<file path="config.mk">
export PLATFORM = asap7
export DESIGN_NAME = lcd_ctrl
export DESIGN_NICKNAME = d
export VERILOG_FILES = /design/src/rtl/lcd_ctrl.sv
export SDC_FILE = /design/constraint.sdc
export NUM_CORES = 1
export LEC_CHECK = 0
export BUFFER_PORTS_ARGS = -buffer_cell BUFx2_ASAP7_75t_R
export CELL_PAD_IN_SITES_DETAIL_PLACEMENT = 1
export CELL_PAD_IN_SITES_GLOBAL_PLACEMENT = 2
export CORE_ASPECT_RATIO = 1.75
export CORE_MARGIN = 1
export CORE_UTILIZATION = 35
export CORNER = BC
export CTS_BUF_LIST = BUFx16f_ASAP7_75t_R
export CTS_CLUSTER_DIAMETER = 10
export DETAILED_ROUTE_END_ITERATION = 16
export PLACE_DENSITY = 0.87
export SLEW_MARGIN = 10
export SYNTH_ARGS = -nofsm -noshare
export SYNTH_HDL_FRONTEND = slang
export SYNTH_SLANG_ARGS = --single-unit
</file>
<file path="constraint.sdc">
# times in ps, capacitances in fF
create_clock -name i_clk -period 200 [get_ports i_clk]
set_clock_uncertainty 15 [all_clocks]
set_input_delay 30 -clock i_clk [delete_from_list [all_inputs] [get_ports i_clk]]
set_output_delay 30 -clock i_clk [all_outputs]
set_load 2 [all_outputs]
</file>
<file path="src/rtl/lcd_ctrl.sv">
// ----------------------------------------------------------------------------
// lcd_ctrl
//
// Write-only sequencer for an HD44780-compatible character LCD. After reset it
// waits for the panel to power up, then writes the fixed init sequence
// (8-bit bus, 2 lines, display on, clear, entry mode). After that it accepts
// one command or data byte at a time from the LSU register path and produces
// the RS/EN/DATA pin waveform for it. The busy flag is never read. Instead, a
// counter waits out the display's execution time before the next byte.
//
// Ports
//   i_clk        clock; every P_* parameter is a count of these cycles
//   i_reset      synchronous, active-high reset; aborts any write in flight
//   i_valid      byte request from upstream
//   i_rs         0 = command byte, 1 = character data
//   i_data       byte to write
//   o_ready      high only in IDLE after init (combinational from state)
//   o_init_done  init sequence complete; stays high until reset
//   o_lcd_on     panel power / backlight enable
//   o_lcd_en     LCD EN pin
//   o_lcd_rs     LCD RS pin
//   o_lcd_rw     LCD RW pin, tied low (write-only)
//   o_lcd_data   LCD DB7..DB0
//
// Handshake: a byte is transferred on a rising i_clk edge where
// i_valid && o_ready. o_ready does not depend on i_valid. A request seen while
// o_ready is low is ignored, and nothing is queued. Upstream keeps i_valid,
// i_rs and i_data steady until the transfer edge. If i_valid stays high, the
// next byte is taken on the first edge where o_ready is high again.
//
// The FSM state is held in the register 'state' (type state_t) so that
// checkers can bind to it.
// ----------------------------------------------------------------------------
module lcd_ctrl #(
  parameter int P_POWERUP = 750000,
  parameter int P_SETUP   = 2,
  parameter int P_EN_HIGH = 12,
  parameter int P_HOLD    = 2,
  parameter int P_EXEC    = 2000,
  parameter int P_CLEAR   = 82000
) (
  input  logic       i_clk,
  input  logic       i_reset,
  input  logic       i_valid,
  input  logic       i_rs,
  input  logic [7:0] i_data,
  output logic       o_ready,
  output logic       o_init_done,
  output logic       o_lcd_on,
  output logic       o_lcd_en,
  output logic       o_lcd_rs,
  output logic       o_lcd_rw,
  output logic [7:0] o_lcd_data
);

  function automatic int max2(input int a, input int b);
    return (a > b) ? a : b;
  endfunction

  localparam int P_MAX = max2(max2(max2(P_POWERUP, P_SETUP), max2(P_EN_HIGH, P_HOLD)),
                              max2(P_EXEC, P_CLEAR));
  // The counter only ever holds P-1, so $clog2 of the largest P is wide enough.
  // Keep at least one bit so the design still builds when every parameter is 1.
  localparam int CNT_W = ($clog2(P_MAX) < 1) ? 1 : $clog2(P_MAX);

  // Each phase of length P loads P-1 on entry and leaves when the count is 0.
  localparam logic [CNT_W-1:0] LD_POWERUP = CNT_W'(P_POWERUP - 1);
  localparam logic [CNT_W-1:0] LD_SETUP   = CNT_W'(P_SETUP - 1);
  localparam logic [CNT_W-1:0] LD_EN_HIGH = CNT_W'(P_EN_HIGH - 1);
  localparam logic [CNT_W-1:0] LD_HOLD    = CNT_W'(P_HOLD - 1);
  localparam logic [CNT_W-1:0] LD_EXEC    = CNT_W'(P_EXEC - 1);
  localparam logic [CNT_W-1:0] LD_CLEAR   = CNT_W'(P_CLEAR - 1);
  localparam logic [CNT_W-1:0] CNT_ZERO   = '0;
  localparam logic [CNT_W-1:0] CNT_ONE    = CNT_W'(1);

  localparam logic [2:0] ROM_LAST = 3'd5;

  typedef enum logic [2:0] {
    ST_PWRUP = 3'd0,
    ST_IDLE  = 3'd1,
    ST_SETUP = 3'd2,
    ST_EN_HI = 3'd3,
    ST_HOLD  = 3'd4,
    ST_WAIT  = 3'd5
  } state_t;

  state_t           state;
  logic [CNT_W-1:0] cnt;
  logic [2:0]       rom_idx;

  // Power-up init sequence. All of these are written with RS=0.
  function automatic logic [7:0] init_byte(input logic [2:0] idx);
    logic [7:0] b;
    case (idx)
      3'd0:    b = 8'h38;  // function set: 8-bit, 2 lines, 5x8
      3'd1:    b = 8'h38;
      3'd2:    b = 8'h38;
      3'd3:    b = 8'h0C;  // display on, cursor off
      3'd4:    b = 8'h01;  // clear display
      3'd5:    b = 8'h06;  // entry mode: increment, no shift
      default: b = 8'h00;
    endcase
    return b;
  endfunction

  // Clear display (0x01) and return home (0x02/0x03) need the long execution
  // time. The same byte values sent as character data (RS=1) do not.
  function automatic logic needs_long_wait(input logic rs, input logic [7:0] d);
    return !rs && (d == 8'h01 || d == 8'h02 || d == 8'h03);
  endfunction

  assign o_ready  = (state == ST_IDLE) && o_init_done;
  assign o_lcd_rw = 1'b0;

  always_ff @(posedge i_clk) begin
    if (i_reset) begin
      state       <= ST_PWRUP;
      cnt         <= LD_POWERUP;
      rom_idx     <= 3'd0;
      o_init_done <= 1'b0;
      o_lcd_on    <= 1'b0;
      o_lcd_en    <= 1'b0;
      o_lcd_rs    <= 1'b0;
      o_lcd_data  <= 8'h00;
    end else begin
      o_lcd_on <= 1'b1;
      case (state)
        ST_PWRUP: begin
          if (cnt == CNT_ZERO) begin
            // Power-up delay is over. Present the first init byte.
            o_lcd_rs   <= 1'b0;
            o_lcd_data <= init_byte(rom_idx);
            cnt        <= LD_SETUP;
            state      <= ST_SETUP;
          end else begin
            cnt <= cnt - CNT_ONE;
          end
        end

        ST_IDLE: begin
          if (i_valid && o_ready) begin
            o_lcd_rs   <= i_rs;
            o_lcd_data <= i_data;
            cnt        <= LD_SETUP;
            state      <= ST_SETUP;
          end
        end

        ST_SETUP: begin
          if (cnt == CNT_ZERO) begin
            o_lcd_en <= 1'b1;
            cnt      <= LD_EN_HIGH;
            state    <= ST_EN_HI;
          end else begin
            cnt <= cnt - CNT_ONE;
          end
        end

        ST_EN_HI: begin
          if (cnt == CNT_ZERO) begin
            o_lcd_en <= 1'b0;
            cnt      <= LD_HOLD;
            state    <= ST_HOLD;
          end else begin
            cnt <= cnt - CNT_ONE;
          end
        end

        ST_HOLD: begin
          if (cnt == CNT_ZERO) begin
            // The wait length is chosen from the byte still on the pins.
            cnt   <= needs_long_wait(o_lcd_rs, o_lcd_data) ? LD_CLEAR : LD_EXEC;
            state <= ST_WAIT;
          end else begin
            cnt <= cnt - CNT_ONE;
          end
        end

        ST_WAIT: begin
          if (cnt == CNT_ZERO) begin
            if (o_init_done) begin
              state <= ST_IDLE;
            end else if (rom_idx == ROM_LAST) begin
              o_init_done <= 1'b1;
              state       <= ST_IDLE;
            end else begin
              // Move on to the next init byte. It goes through the same path
              // as a user write.
              rom_idx    <= rom_idx + 3'd1;
              o_lcd_rs   <= 1'b0;
              o_lcd_data <= init_byte(rom_idx + 3'd1);
              cnt        <= LD_SETUP;
              state      <= ST_SETUP;
            end
          end else begin
            cnt <= cnt - CNT_ONE;
          end
        end

        default: begin
          o_lcd_en <= 1'b0;
          cnt      <= LD_POWERUP;
          rom_idx  <= 3'd0;
          state    <= ST_PWRUP;
        end
      endcase
    end
  end

endmodule

</file>
## After elaboration in Yosys (flattened, before gate mapping)

Index checks and enable logic that the tools add are counted.

| operators by class | value |
|---|---|
| $mul | 0 |
| reduce and logical (&&, ||, !) cells | 22 |
| equal/unequal tests | 28 |
| mux-type cells | 41 |
| bitwise logic cells | 2 |
| $lt $le $gt $ge | 0 |
| add/sub/neg operators | 2 |
| div/mod/pow operators | 0 |
| shifts and indexed selects | 0 |

Operator list:

| cell | count |
|---|---|
| 2-to-1 mux 20 bit | 7 |
| one-hot mux 20 bit (5 select lines) | 1 |
| one-hot mux 6 bit (4 select lines) | 2 |
| 2-to-1 mux 8 bit | 5 |
| 2-to-1 mux 3 bit | 9 |
| one-hot mux 8 bit (3 select lines) | 1 |
| zero test 20 bit | 1 |
| subtractor 20 x 1 -> 20 bit (second input constant) | 1 |
| equality test 3 x 2 -> 1 bit (second input constant) | 6 |
| equality test 3 bit (second input constant) | 6 |
| one-hot mux 3 bit (6 select lines) | 1 |
| 2-to-1 mux 17 bit | 1 |
| equality test 8 x 2 -> 1 bit (second input constant) | 2 |
| inequality test 2 bit (second input constant) | 7 |
| AND reduction 6 bit | 2 |
| equality test 3 x 1 -> 1 bit (second input constant) | 3 |
| zero test 3 bit | 3 |
| 2-to-1 mux 1 bit | 9 |
| equality test 8 x 1 -> 1 bit (second input constant) | 1 |
| inequality test 3 bit (second input constant) | 2 |
| one-hot mux 1 bit (3 select lines) | 2 |
| one-hot mux 3 bit (2 select lines) | 1 |
| AND reduction 3 bit | 2 |
| OR reduction 3 bit | 2 |
| other kinds (13) | 18 |

| word-level totals | value |
|---|---|
| memory bits (writable) | 0 |
| memory bits (read-only) | 0 |
| bits in registers | 38 |
| bits in latches | 0 |
| memories kept | 0 |

## Logic depth before layout (Yosys ltp)

Gate-level depths: netlist of the first run.

| depth | value |
|---|---|
| depth in word-level cells | 8 |
| mapped depth | 9 |
| depth with buffers taken out | 6 |

## Least setup slack after synthesis of the first run

No wires, ideal clock.

| timing | value |
|---|---|
| path type | register to register |
| from | register cnt[10] |
| to | register cnt[8] |
| setup slack | -30.7 ps |
| library setup time | 15.3 ps |
| cell stages (with the launch flop) | 8 |
| clock period less this slack | 230.7 ps |
| data required time | 169.7 ps |
| arrival time | 200.4 ps |
| path through | DFFHQNx1 AND4x1 NAND3x1 OR4x1 AND2x2 BUFx6f OAI21x1 AO221x2 |

| between the ends | value |
|---|---|
| longest elaborated chain between the ends | 3 |
| elaborated cells on any way between the ends | 9 |

Ends and longest elaborated chain:

| what | RTL line | text |
|---|---|---|
| start, declared | 88 | `logic [CNT_W-1:0] cnt;` |
| start signal, assigned | 136 | `cnt <= cnt - CNT_ONE;` |
| start signal, assigned | 155 | `cnt <= cnt - CNT_ONE;` |
| start signal, assigned | 165 | `cnt <= cnt - CNT_ONE;` |
| zero test 20 bit * | n/a |  |
| 2-to-1 mux 20 bit, or another cell as far along | 150 | `if (cnt == CNT_ZERO) begin` |
| one-hot mux 20 bit (5 select lines) or AND reduction 3 bit (tied branches) | n/a |  |

Every way passes the cells marked *; elsewhere a longest branch is shown, timed or not.
A chain may end at the register's enable or synchronous reset.

## Worst setup path after layout of the first run

| timing | value |
|---|---|
| from | register cnt[4] |
| to | register cnt[15] |

| between the ends | value |
|---|---|
| longest elaborated chain between the ends | 3 |
| elaborated cells on any way between the ends | 10 |

Ends and longest elaborated chain:

| what | RTL line |
|---|---|
| subtractor 20 x 1 -> 20 bit or zero test 20 bit (tied branches) | n/a |
| 2-to-1 mux 20 bit, or another cell as far along | 150 |
| one-hot mux 20 bit (5 select lines) or AND reduction 3 bit (tied branches) | n/a |

Parallel ways exist; a longest one is shown, timed or not.

==> results by group, run 1 <==
Run status
  • Status: complete, but fails checks
  • Failing checks: negative setup slack

Synth
  • Post-synthesis simple-gate area fraction: just under 30%
  • Area share of fa/ha/maj cells after synthesis: 0%
  • Netlist Area Pre-Place: approximately 36 um^2
  • Largest family of logic cells by synthesized area: simple AND/OR/NAND/NOR gates
  • XOR/XNOR Fraction of Synth Area: 2.22%
  • Compound-Gate Fraction of Synth Area: approximately 28%
  • Distinct cell type count after synthesis: 45
  • Yosys warning count: 1
  • Average size of a mapped cell: 0.126 um^2
  • Synth area leader: DFFHQNx1
  • #FFs+latches synth: 38
  • Async SR Flop Fraction: 0%
  • Post-Syn Nets: 299
  • Predominant post-synthesis flop cell: DFFHQNx1
  • Synth area leaders: DFFHQNx1 (31%), AO21x1 (6.6%), NOR2x1 (4.6%)
  • Area share of the largest cell type after synthesis: a little under a third
  • Post-Synthesis Cells: 287
  • Sequential element share of the synthesized area: 30.7%

Place
  • DP Wirelength: roughly 700 um
  • Routability cong.: 0.547
  • I/O Buffers: 24
  • Pre-CTS setup slack: -28.7 ps
  • Post-place instance area: 45.5 um^2

Cells and area
  • Final Instance Area: roughly 51 um^2
  • Fillers: around 700
  • Nets: just over 400
  • Multi-input combinational cell area: roughly 23 um^2
  • Area delta synth->final: 40.7%
  • Reg area: ~11 um^2
  • Share of layout cells above drive strength 1: 52.8%
  • Util after Layout: about 50%
  • Most frequent cells in the layout: BUFx3 (80), DFFHQNx1 (36), INVx1 (32)
  • Ant. Diodes: 0
  • Most common cell after layout, fill and taps aside: BUFx3

Floorplanning
  • Chip Height: 15.4 um
  • FP Rows: 49
  • Core area: 101 um^2
  • Full die area: 149 um^2
  • # IOs: 26
  • Starting density of the core: a little over a third
  • Die width: between 9 and 10 um

Route
  • Final wirelength: 991 um
  • Iteration-0 DRC count of the detailed router: 33
  • First-pass detailed-route iteration total: 4
  • Vias: 3082
  • DRC: 0
  • Detail Route Antenna Nets: 0
  • WL/cell: 1.99 um
  • Via-to-Cell Ratio: 6.19

Timing
  • WHS: 4.12 ps
  • Max transition margin: about 86%
  • Fin. Hold Viols: 0
  • Setup violators final: 30
  • Final Max Tran Viols: 0
  • Period utilization: 109%
  • Worst setup margin: -18.7 ps
  • RSZ-0062 raised after global routing: true
  • F_max: 4570 MHz
  • Pin slew with the least headroom to its limit: 46.4 ps
  • Fin crit period: 219 ps

Worst setup path
  • R2R Path End: cnt[15]
  • Critical path class: register to register
  • FF-to-FF Start: cnt[4]
  • Flop2flop setup slack: -19 ps
  • Critical Path Fanout Max: 6
  • Crit path DAT: 226 ps
  • Worst path top cell family by delay: simple AND/OR/NAND/NOR gates
  • Crit path required time: 207 ps
  • Worst setup path end: cnt[15]
  • Crit path largest cell delay: between 40 and 50 ps
  • CP Capture Type: register
  • CP Launch Type: register
  • Critical Path Source: cnt[4]
  • R2r worst-path depth: 6
  • Critical path depth: 6
  • Buffer and inverter count on the worst path: 0
  • Slowest CP cell: OR4x2
  • Crit-path cells: AND4x2 -> NAND3x2 -> OR4x2 -> AND4x1 -> XNOR2x2 -> OA211x2

Worst hold path
  • Hold Crit Class: primary input to register

Pwr
  • Power Density: approximately 24000 nW/um^2
  • Max IR drop VDD: 7510 uV
  • Clock power frac: 29.6%
  • Sw Pwr: 0.369 mW
  • Leak Pwr: between 40 and 50 nW
  • Seq pwr share: 32.2%
  • Combinational share of power: 38.2%
  • Int Power: 0.865 mW
  • Sw frac: 29.9%
  • Overall Power: approximately 1.2 mW

Job
  • Max Cap Viol: 0

Clock tree
  • H-tree depth: 2
  • CTS sink cnt: 38
  • Worst-path clk slew: 9 ps
  • Clock root cell: BUFx16f
  • Bufs on Longest Clock Path: 2
  • CTS tree: built
  • TritonCTS buffer count: 5
  • Later-pin clock latency in the skew report: 32 ps

Global routing
  • Vias in the first global route: approximately 3100
  • Total gr overflow: 0
  • Gr usage total: 8.17%
  • First-pass GRT wire length: 1.51 mm
  • Largest net degree at the start of global routing: 15
==> layer usage <==
metal	share of wire [%]	up-vias	wire, um	track usage (%)
M1	-	1230	-	-
M2	32	1744	315	13.6
M3	62	83	618	21.0
M4	3.2	25	32	1.28
M5	2.5	0	25	2.38
M6	0	0	0	0
M7	0	-	0	0
==> logic make-up after synthesis <==
family                 count (synthesis)
AND/OR/NAND/NOR                      106
AO/OA/AOI/OAI                         87
other                                  1
XOR/XNOR                               5
flip-flops                            38
buffers and inverters                 50
==> state kept, by name, summed over array words and instances (netlist names) <==
signal       count
o_init_done      1
o_lcd_rs         1
o_lcd_data       8
cnt             20
rom_idx          3
state            3
o_lcd_en         1
o_lcd_on         1
==> power groups by stage <==
stage | Combinational [mW] | Sequential, mW | Clock, mW
2_1_floorplan | 0.257 | 0.415 | 0
3_3_place_gp | 0.392 | 0.404 | 0
3_5_place_dp | 0.399 | 0.404 | 0
4_1_cts | 0.447 | 0.397 | 0.364
5_1_grt | 0.486 | 0.399 | 0.374
6_report | 0.471 | 0.397 | 0.366
==> metrics by stage <==
step                cells  setup TNS [ps]
global placement      466            -534
detailed placement    466            -632
CTS                   491            -273
global route          498            -491
finish                498            -372
floorplan             287            -708
==> layout make-up <==
cell class                 instances  area share [%]
multi-input combinational        200            44.4
clock inverter                     3           0.403
inverter                          34            2.99
sequential                        38            21.9
tap                               98            5.64
tie                                1          0.0863
clock buffer                       5            3.16
timing repair buffer             119            21.4
==> cells in the mapped netlist, types with 8 or more instances <==
master / n
AND2x2: 14
OA21x2: 16
AO21x1: 27
NOR2x1: 19
DFFHQNx1: 38
AND4x1: 8
INVx1: 34
AND3x1: 11
NAND2x1: 17
OR2x2: 9
AOI21x1: 11
==> timing repair <==
| action | in CTS | in global routing |
|---|---|---|
| hold buffers | 1 | 0 |
| gates resized for setup | 16 | 13 |
| endpoints found under the setup margin | 33 | 35 |
| cloned | 4 | 0 |
| endpoints found under the hold margin | 1 | 0 |
| setup buffers | 12 | 7 |
| pin swaps | 31 | 19 |
==> how the worst min path moves through the flow <==
stage / start / endpoint / slack, ps / cells after the start
floorplan: i_data[2] / o_lcd_data[2] / 23 / 2
global placement: o_init_done / o_init_done / 29 / 1
detailed placement: o_init_done / o_init_done / 28 / 1
CTS: i_data[2] / o_lcd_data[2] / 3 / 3
global route: i_data[2] / o_lcd_data[2] / 5 / 3
finish: i_data[2] / o_lcd_data[2] / 4 / 3
==> worst register-to-register path: cells and delay by family (launching register included) <==
kind / cells / stage delay, ps
AND/OR/NAND/NOR: 4 / 116
flip-flops: 1 / 39
XOR/XNOR: 1 / 20
AO/OA/AOI/OAI: 1 / 19
(Power assumes the default switching activity.)
==> inputs of run 2 (changes only) <==
--- a/config.mk
+++ b/config.mk
@@ -15,7 +15,7 @@
 export CTS_BUF_LIST = BUFx16f_ASAP7_75t_R
 export CTS_CLUSTER_DIAMETER = 10
 export DETAILED_ROUTE_END_ITERATION = 16
-export PLACE_DENSITY = 0.87
+export PLACE_DENSITY = 0.84
 export SLEW_MARGIN = 10
 export SYNTH_ARGS = -nofsm -noshare
 export SYNTH_HDL_FRONTEND = slang
==> run 2 against run 1 <==
The run still ends with negative setup slack unresolved. Clock power increased by 11%. Largest power group unchanged. Non-clock buffer count decreased by 11. Core utilization decreased by 1.2 points. Global-route usage decreased by 0.14 points.
==> results by group, run 2 (synthesis results as in run 1) <==
Run status
  • Status: complete, but fails checks (unchanged)
  • Failing checks: negative setup slack (unchanged)

Cells and area
  • Most frequent cells in the layout: BUFx3 (74), DFFHQNx1 (38), INVx1 (32) (was BUFx3 (80), DFFHQNx1 (36), INVx1 (32))
  • Nets: 398 (was 411)
  • Ant. Diodes: 0 (unchanged)
  • Largest regs: cnt x20, o_lcd_data x8 (unchanged)
  • Share of layout cells above drive strength 1: 50.4% (was 52.8%)
  • Max FFs per register: 20 (unchanged)
  • Most common cell after layout, fill and taps aside: BUFx3 (unchanged)
  • Area delta synth->final: 37.4% (was 40.7%)
  • Top reg by flops: cnt (unchanged)

Timing
  • F_max: 4630 MHz (was 4570 MHz)
  • WHS: 5.25 ps (was 4.12 ps)
  • Setup violators final: 33 (was 30)
  • Max transition margin: 87.1% (was 85.5%)
  • Pin slew with the least headroom to its limit: 41.1 ps (was 46.4 ps)
  • Fin. Hold Viols: 0 (unchanged)
  • Period utilization: 108% (was 109%)
  • Final setup TNS: -321 ps (was -372 ps)
  • Final Max Tran Viols: 0 (unchanged)
  • Worst setup margin: -15.9 ps (was -18.7 ps)
  • Fin crit period: 216 ps (was 219 ps)
  • RSZ-0062 raised after global routing: true (unchanged)

Route
  • Final wirelength: 918 um (was 991 um)
  • DRC: 0 (unchanged)
  • WL M2: 301 um (was 315 um)
  • WL/cell: 1.89 um (was 1.99 um)
  • Detail Route Antenna Nets: 0 (unchanged)
  • Iteration-0 DRC count of the detailed router: 36 (was 33)
  • WL M3: 560 um (was 618 um)
  • First-pass detailed-route iteration total: 3 (was 4)
  • Via-to-Cell Ratio: 6.13 (was 6.19)
  • M4 wire length: 31 um (was 32 um)
  • Vias: 2974 (was 3082)

Place
  • Routability cong.: 0.524 (was 0.547)
  • DP Wirelength: 711 um (about the same)
  • I/O Buffers: 24 (unchanged)

Worst setup path
  • Worst path top cell family by delay: simple AND/OR/NAND/NOR gates (unchanged)
  • Crit path required time: 208 ps (was 207 ps)
  • Crit path largest cell delay: 41 ps (was 46 ps)
  • Critical Path Fanout Max: 9 (was 6)
  • Crit path DAT: 224 ps (was 226 ps)
  • CP Capture Type: register (unchanged)
  • Slowest CP cell: DFFHQNx1 (was OR4x2)
  • Critical path class: register to register (unchanged)
  • Buffer and inverter count on the worst path: 0 (unchanged)
  • CP Launch Type: register (unchanged)
  • Crit-path cells: AND4x2 -> NAND3x2 -> OR4x2 -> NAND2x2 -> OR2x2 -> AO221x1 (was AND4x2 -> NAND3x2 -> OR4x2 -> AND4x1 -> XNOR2x2 -> OA211x2)

Pwr
  • Overall Power: 1.23 mW (about the same)
  • Max IR drop VDD: 6400 uV (was 7510 uV)
  • Leak Pwr: 38.8 nW (was 40.6 nW)
  • Power Density: 24800 nW/um^2 (was 24300 nW/um^2)

Floorplanning
  • Full die area: 149 um^2 (unchanged)
  • Starting density of the core: 35.8% (unchanged)
  • Die width: 9.67 um (unchanged)
  • # IOs: 26 (unchanged)
  • Chip Height: 15.4 um (unchanged)
  • Core area: 101 um^2 (unchanged)
  • FP Rows: 49 (unchanged)

Clock tree
  • CTS sink cnt: 38 (unchanged)
  • CTS tree: built (unchanged)
  • H-tree depth: 2 (unchanged)
  • Clock root cell: BUFx16f (unchanged)
  • Later-pin clock latency in the skew report: 32 ps (about the same)
  • TritonCTS buffer count: 5 (unchanged)
  • Hold buffers post-CTS: 0 (was 1)
  • Worst-path clk slew: 9 ps (about the same)
  • Bufs on Longest Clock Path: 2 (unchanged)

Worst hold path
  • Hold Crit Class: primary input to register (unchanged)

Job
  • Max Cap Viol: 0 (unchanged)

Global routing
  • Gr usage total: 8.03% (was 8.17%)
  • First-pass GRT wire length: 1.48 mm (was 1.51 mm)
  • Vias in the first global route: 3071 (was 3114)
  • Total gr overflow: 0 (unchanged)
  • Largest net degree at the start of global routing: 17 (was 15)
run 2: path summary, 6_finish.rpt:
path | depth (start not counted) | endpoint | from | slack (ps)
worst max-delay path | 6 | cnt[1] | cnt[11] | -16
worst min-delay path | 3 | o_lcd_data[2] | i_data[2] | 5
worst max register to register | 6 | cnt[1] | cnt[11] | -16
worst min register to register | 2 | cnt[19] | cnt[19] | 29
run 2: worst min-delay path, delay by kind of cell:
family | cells | cell delay (ps)
buf+inv | 1 | 11
compound gates | 2 | 21
run 2: stage by stage:
step / utilization (%) / instances / instance area (um^2) / setup slack, ps
2_1_floorplan: - / 287 / 36.3 / -26.7
3_3_place_gp: 45.2 / 464 / 45.5 / -28.4
3_5_place_dp: 45.2 / 464 / 45.5 / -32.4
4_1_cts: 48.9 / 484 / 49.3 / -14.5
5_1_grt: 49.2 / 485 / 49.5 / -20.4
6_report: 49.2 / 485 / 49.5 / -15.9
run 2: cell type report:
type	instances	area [um^2]
fillers	692	51.2
multi-input cells	198	22.3
flip-flops and latches	38	11.1
repair buffers	108	9.72
well taps	98	2.86
clock buffers	6	1.92
inverters	34	1.52
clock inverters	2	0.117
tie cells	1	0.0437
run 2: power by group:
part	switching (mW)	total [mW]	internal, mW
clock network	0.130	0.405	0.275
logic	0.192	0.429	0.237
registers	0.0278	0.397	0.369
run 2: metal layers:
layer,GRT usage [%],share of wire [%]
M3,19.9,61
M5,2.41,2.6
M4,1.50,3.4
M6,0,0
M2,14.1,33
M7,0,0
run 2: timing repair:
action                     4_1_cts  5_1_grt
resized for setup               15        2
pin swaps                       22       12
setup buffers                   12        1
setup endpoints to repair       35       35
==> inputs of run 3 (changes only) <==
==> config.mk (replaced) <==
export PLATFORM = asap7
export DESIGN_NAME = lcd_ctrl
export DESIGN_NICKNAME = d
export VERILOG_FILES = /design/src/rtl/lcd_ctrl.sv
export SDC_FILE = /design/constraint.sdc
export NUM_CORES = 1
export LEC_CHECK = 0
export BUFFER_PORTS_ARGS = -buffer_cell BUFx2_ASAP7_75t_R
export CORE_ASPECT_RATIO = 1.75
export CORE_MARGIN = 1
export CORE_UTILIZATION = 40
export CORNER = BC
export CTS_BUF_LIST = BUFx16f_ASAP7_75t_R
export CTS_CLUSTER_DIAMETER = 10
export DETAILED_ROUTE_END_ITERATION = 16
export PLACE_DENSITY = 0.69
export SLEW_MARGIN = 10
export SYNTH_ARGS = -nofsm -noshare
export SYNTH_HDL_FRONTEND = slang
export SYNTH_SLANG_ARGS = --single-unit
==> run 3 against run 2 <==
The flow still finishes with violations (negative setup slack). Register-to-register slack hardly changed. Sequential share of layout area fell by 0.062 points. First-iteration DRC count up 50%. Clock-buffer cell count shrank 1. Sequential cell count unchanged. Largest cell class unchanged.
==> results by group, run 3 (synthesis results as in run 1) <==
Run status
  • Status: complete, but fails checks (unchanged)
  • Failing checks: negative setup slack (unchanged)

Global routing
  • Vias in the first global route: 2911 (was 3071)
  • Largest net degree at the start of global routing: 14 (was 17)
  • Gr usage total: 7.83% (was 8.03%)
  • First-pass GRT wire length: 1.33 mm (was 1.48 mm)
  • Total gr overflow: 0 (unchanged)

Cells and area
  • Top reg by flops: cnt (unchanged)
  • Most common cell after layout, fill and taps aside: BUFx3 (unchanged)
  • Util after Layout: 56.2% (was 49.2%)
  • Nets: 404 (was 398)
  • Most frequent cells in the layout: BUFx3 (76), DFFHQNx1 (37), INVx1 (32) (was BUFx3 (74), DFFHQNx1 (38), INVx1 (32))
  • Fin cells: 485 (unchanged)
  • Final Instance Area: 49.7 um^2 (was 49.5 um^2)
  • Share of layout cells above drive strength 1: 52.2% (was 50.4%)
  • Max FFs per register: 20 (unchanged)
  • Fillers: 483 (was 692)
  • Area delta synth->final: 38.0% (was 37.4%)
  • Largest regs: cnt x20, o_lcd_data x8 (unchanged)
  • Ant. Diodes: 0 (unchanged)

Job
  • Max Cap Viol: 0 (unchanged)

Worst setup path
  • Crit path DAT: 227 ps (was 224 ps)
  • CP Capture Type: register (unchanged)
  • CP Launch Type: register (unchanged)
  • Critical path class: register to register (unchanged)
  • FF-to-FF Start: cnt[6] (was cnt[11])
  • R2r worst-path depth: 6 (unchanged)
  • Critical Path Fanout Max: 3 (was 9)
  • Flop2flop setup slack: -15 ps (was -16 ps)
  • Critical Path Source: cnt[6] (was cnt[11])
  • Crit path required time: 213 ps (was 208 ps)
  • R2R Path End: cnt[15] (was cnt[1])

Floorplanning
  • Core area: 88.5 um^2 (was 101 um^2)
  • Die width: 9.18 um (was 9.67 um)
  • Full die area: 134 um^2 (was 149 um^2)
  • FP Rows: 46 (was 49)
  • Chip Height: 14.6 um (was 15.4 um)
  • # IOs: 26 (unchanged)
  • Starting density of the core: 40.7% (was 35.8%)

Pwr
  • Max IR drop VDD: 7030 uV (was 6400 uV)
  • Leak Pwr: 39.4 nW (was 38.8 nW)
  • Power Density: 23700 nW/um^2 (was 24800 nW/um^2)
  • Overall Power: 1.18 mW (was 1.23 mW)

Route
  • Iteration-0 DRC count of the detailed router: 54 (was 36)
  • DRC: 0 (unchanged)
  • WL M2: 262 um (was 301 um)
  • First-pass detailed-route iteration total: 3 (unchanged)
  • Final wirelength: 815 um (was 918 um)
  • Vias: 2954 (was 2974)
  • Detail Route Antenna Nets: 0 (unchanged)
  • M4 wire length: 37 um (was 31 um)
  • WL/cell: 1.68 um (was 1.89 um)
  • WL M3: 482 um (was 560 um)
  • Via-to-Cell Ratio: 6.09 (was 6.13)

Clock tree
  • H-tree depth: 2 (unchanged)
  • Clock root cell: BUFx16f (unchanged)
  • CTS tree: built (unchanged)
  • Bufs on Longest Clock Path: 2 (unchanged)
  • Later-pin clock latency in the skew report: 32 ps (about the same)
  • CTS sink cnt: 38 (unchanged)
  • Worst-path clk slew: 9 ps (about the same)
  • TritonCTS buffer count: 5 (unchanged)

Worst hold path
  • Hold path depth: 3 (unchanged)
  • Hold Crit Class: primary input to register (unchanged)
  • WHS Endpoint: o_lcd_data[2] (unchanged)
  • Hold_sp: i_data[2] (unchanged)

Timing
  • Pin slew with the least headroom to its limit: 38.8 ps (was 41.1 ps)
  • F_max: 4660 MHz (was 4630 MHz)
  • RSZ-0062 raised after global routing: true (unchanged)
  • Max transition margin: 87.9% (was 87.1%)
  • Fin. Hold Viols: 0 (unchanged)
  • WHS: 4.07 ps (was 5.25 ps)
  • Final Max Tran Viols: 0 (unchanged)
  • Setup violators final: 30 (was 33)
  • Worst setup margin: -14.5 ps (was -15.9 ps)
  • Fin crit period: 215 ps (was 216 ps)
  • Final setup TNS: -231 ps (was -321 ps)
  • Period utilization: 107% (was 108%)

Place
  • Routability cong.: 0.538 (was 0.524)
  • Cells after DPL: 458 (was 464)
  • DP Wirelength: 627 um (was 711 um)
  • Pre-CTS setup slack: -29.8 ps (was -32.4 ps)
  • I/O Buffers: 24 (unchanged)
  • Post-place instance area: 45.4 um^2 (was 45.5 um^2)
-- run 3: cell count changes in the layout (fill, tap and decap cells not counted), moves of 2 or more --
cell / delta
BUFx3: +2
AND2x2: +2
NAND2x1: -2
NAND2x2: +2
BUFx2: +2
-- run 3: repair_timing --
item                                    4_1_cts  5_1_grt
setup buffers                                13        3
endpoints found under the setup margin       35       34
endpoints found under the hold margin         1        0
gates resized for setup                      12       10
hold buffers                                  1        0
gates cloned                                  2        0
pin swaps                                    20       16
-- run 3: report_power, final --
group / internal, mW / switching, mW
logic: 0.240 / 0.183
registers: 0.370 / 0.0313
clock network: 0.231 / 0.122
-- run 3: worst max-delay path by stage --
stage / to / cells after the start
after CTS: cnt[15] / 6
after global placement: cnt[6] / 6
after floorplan: rom_idx[2] / 7
final: cnt[15] / 6
after detailed placement: cnt[1] / 6
after global routing: cnt[14] / 6
-- run 3: routing by layer --
| layer | up-vias | global-route usage, % | share of wire, % |
|---|---|---|---|
| M3 | 101 | 19.2 | 59 |
| M7 | - | 0 | 0 |
| M6 | 0 | 0 | 0 |
| M1 | 1215 | - | - |
| M5 | 0 | 3.24 | 4.0 |
| M4 | 27 | 1.48 | 4.5 |
| M2 | 1611 | 13.4 | 32 |
-- run 3: layout make-up --
| cell class | instances | area, um^2 | area share, % |
|---|---|---|---|
| sequential | 38 | 11.1 | 22.3 |
| multi-input combinational | 199 | 22.4 | 45.1 |
| clock buffer | 5 | 1.60 | 3.22 |
| timing repair buffer | 113 | 10.2 | 20.5 |
| tie | 1 | 0.0437 | 0.0880 |
| inverter | 34 | 1.53 | 3.08 |
| tap | 92 | 2.68 | 5.39 |
| clock inverter | 3 | 0.160 | 0.322 |
-- run 3: worst max-delay path: stages, from the launching register on --
cell	delay (ps)
DFFHQNx1	39
AND4x2	35
AND2x2	21
AND4x1	24
AND4x1	25
XNOR2x2	25
OA211x2	25
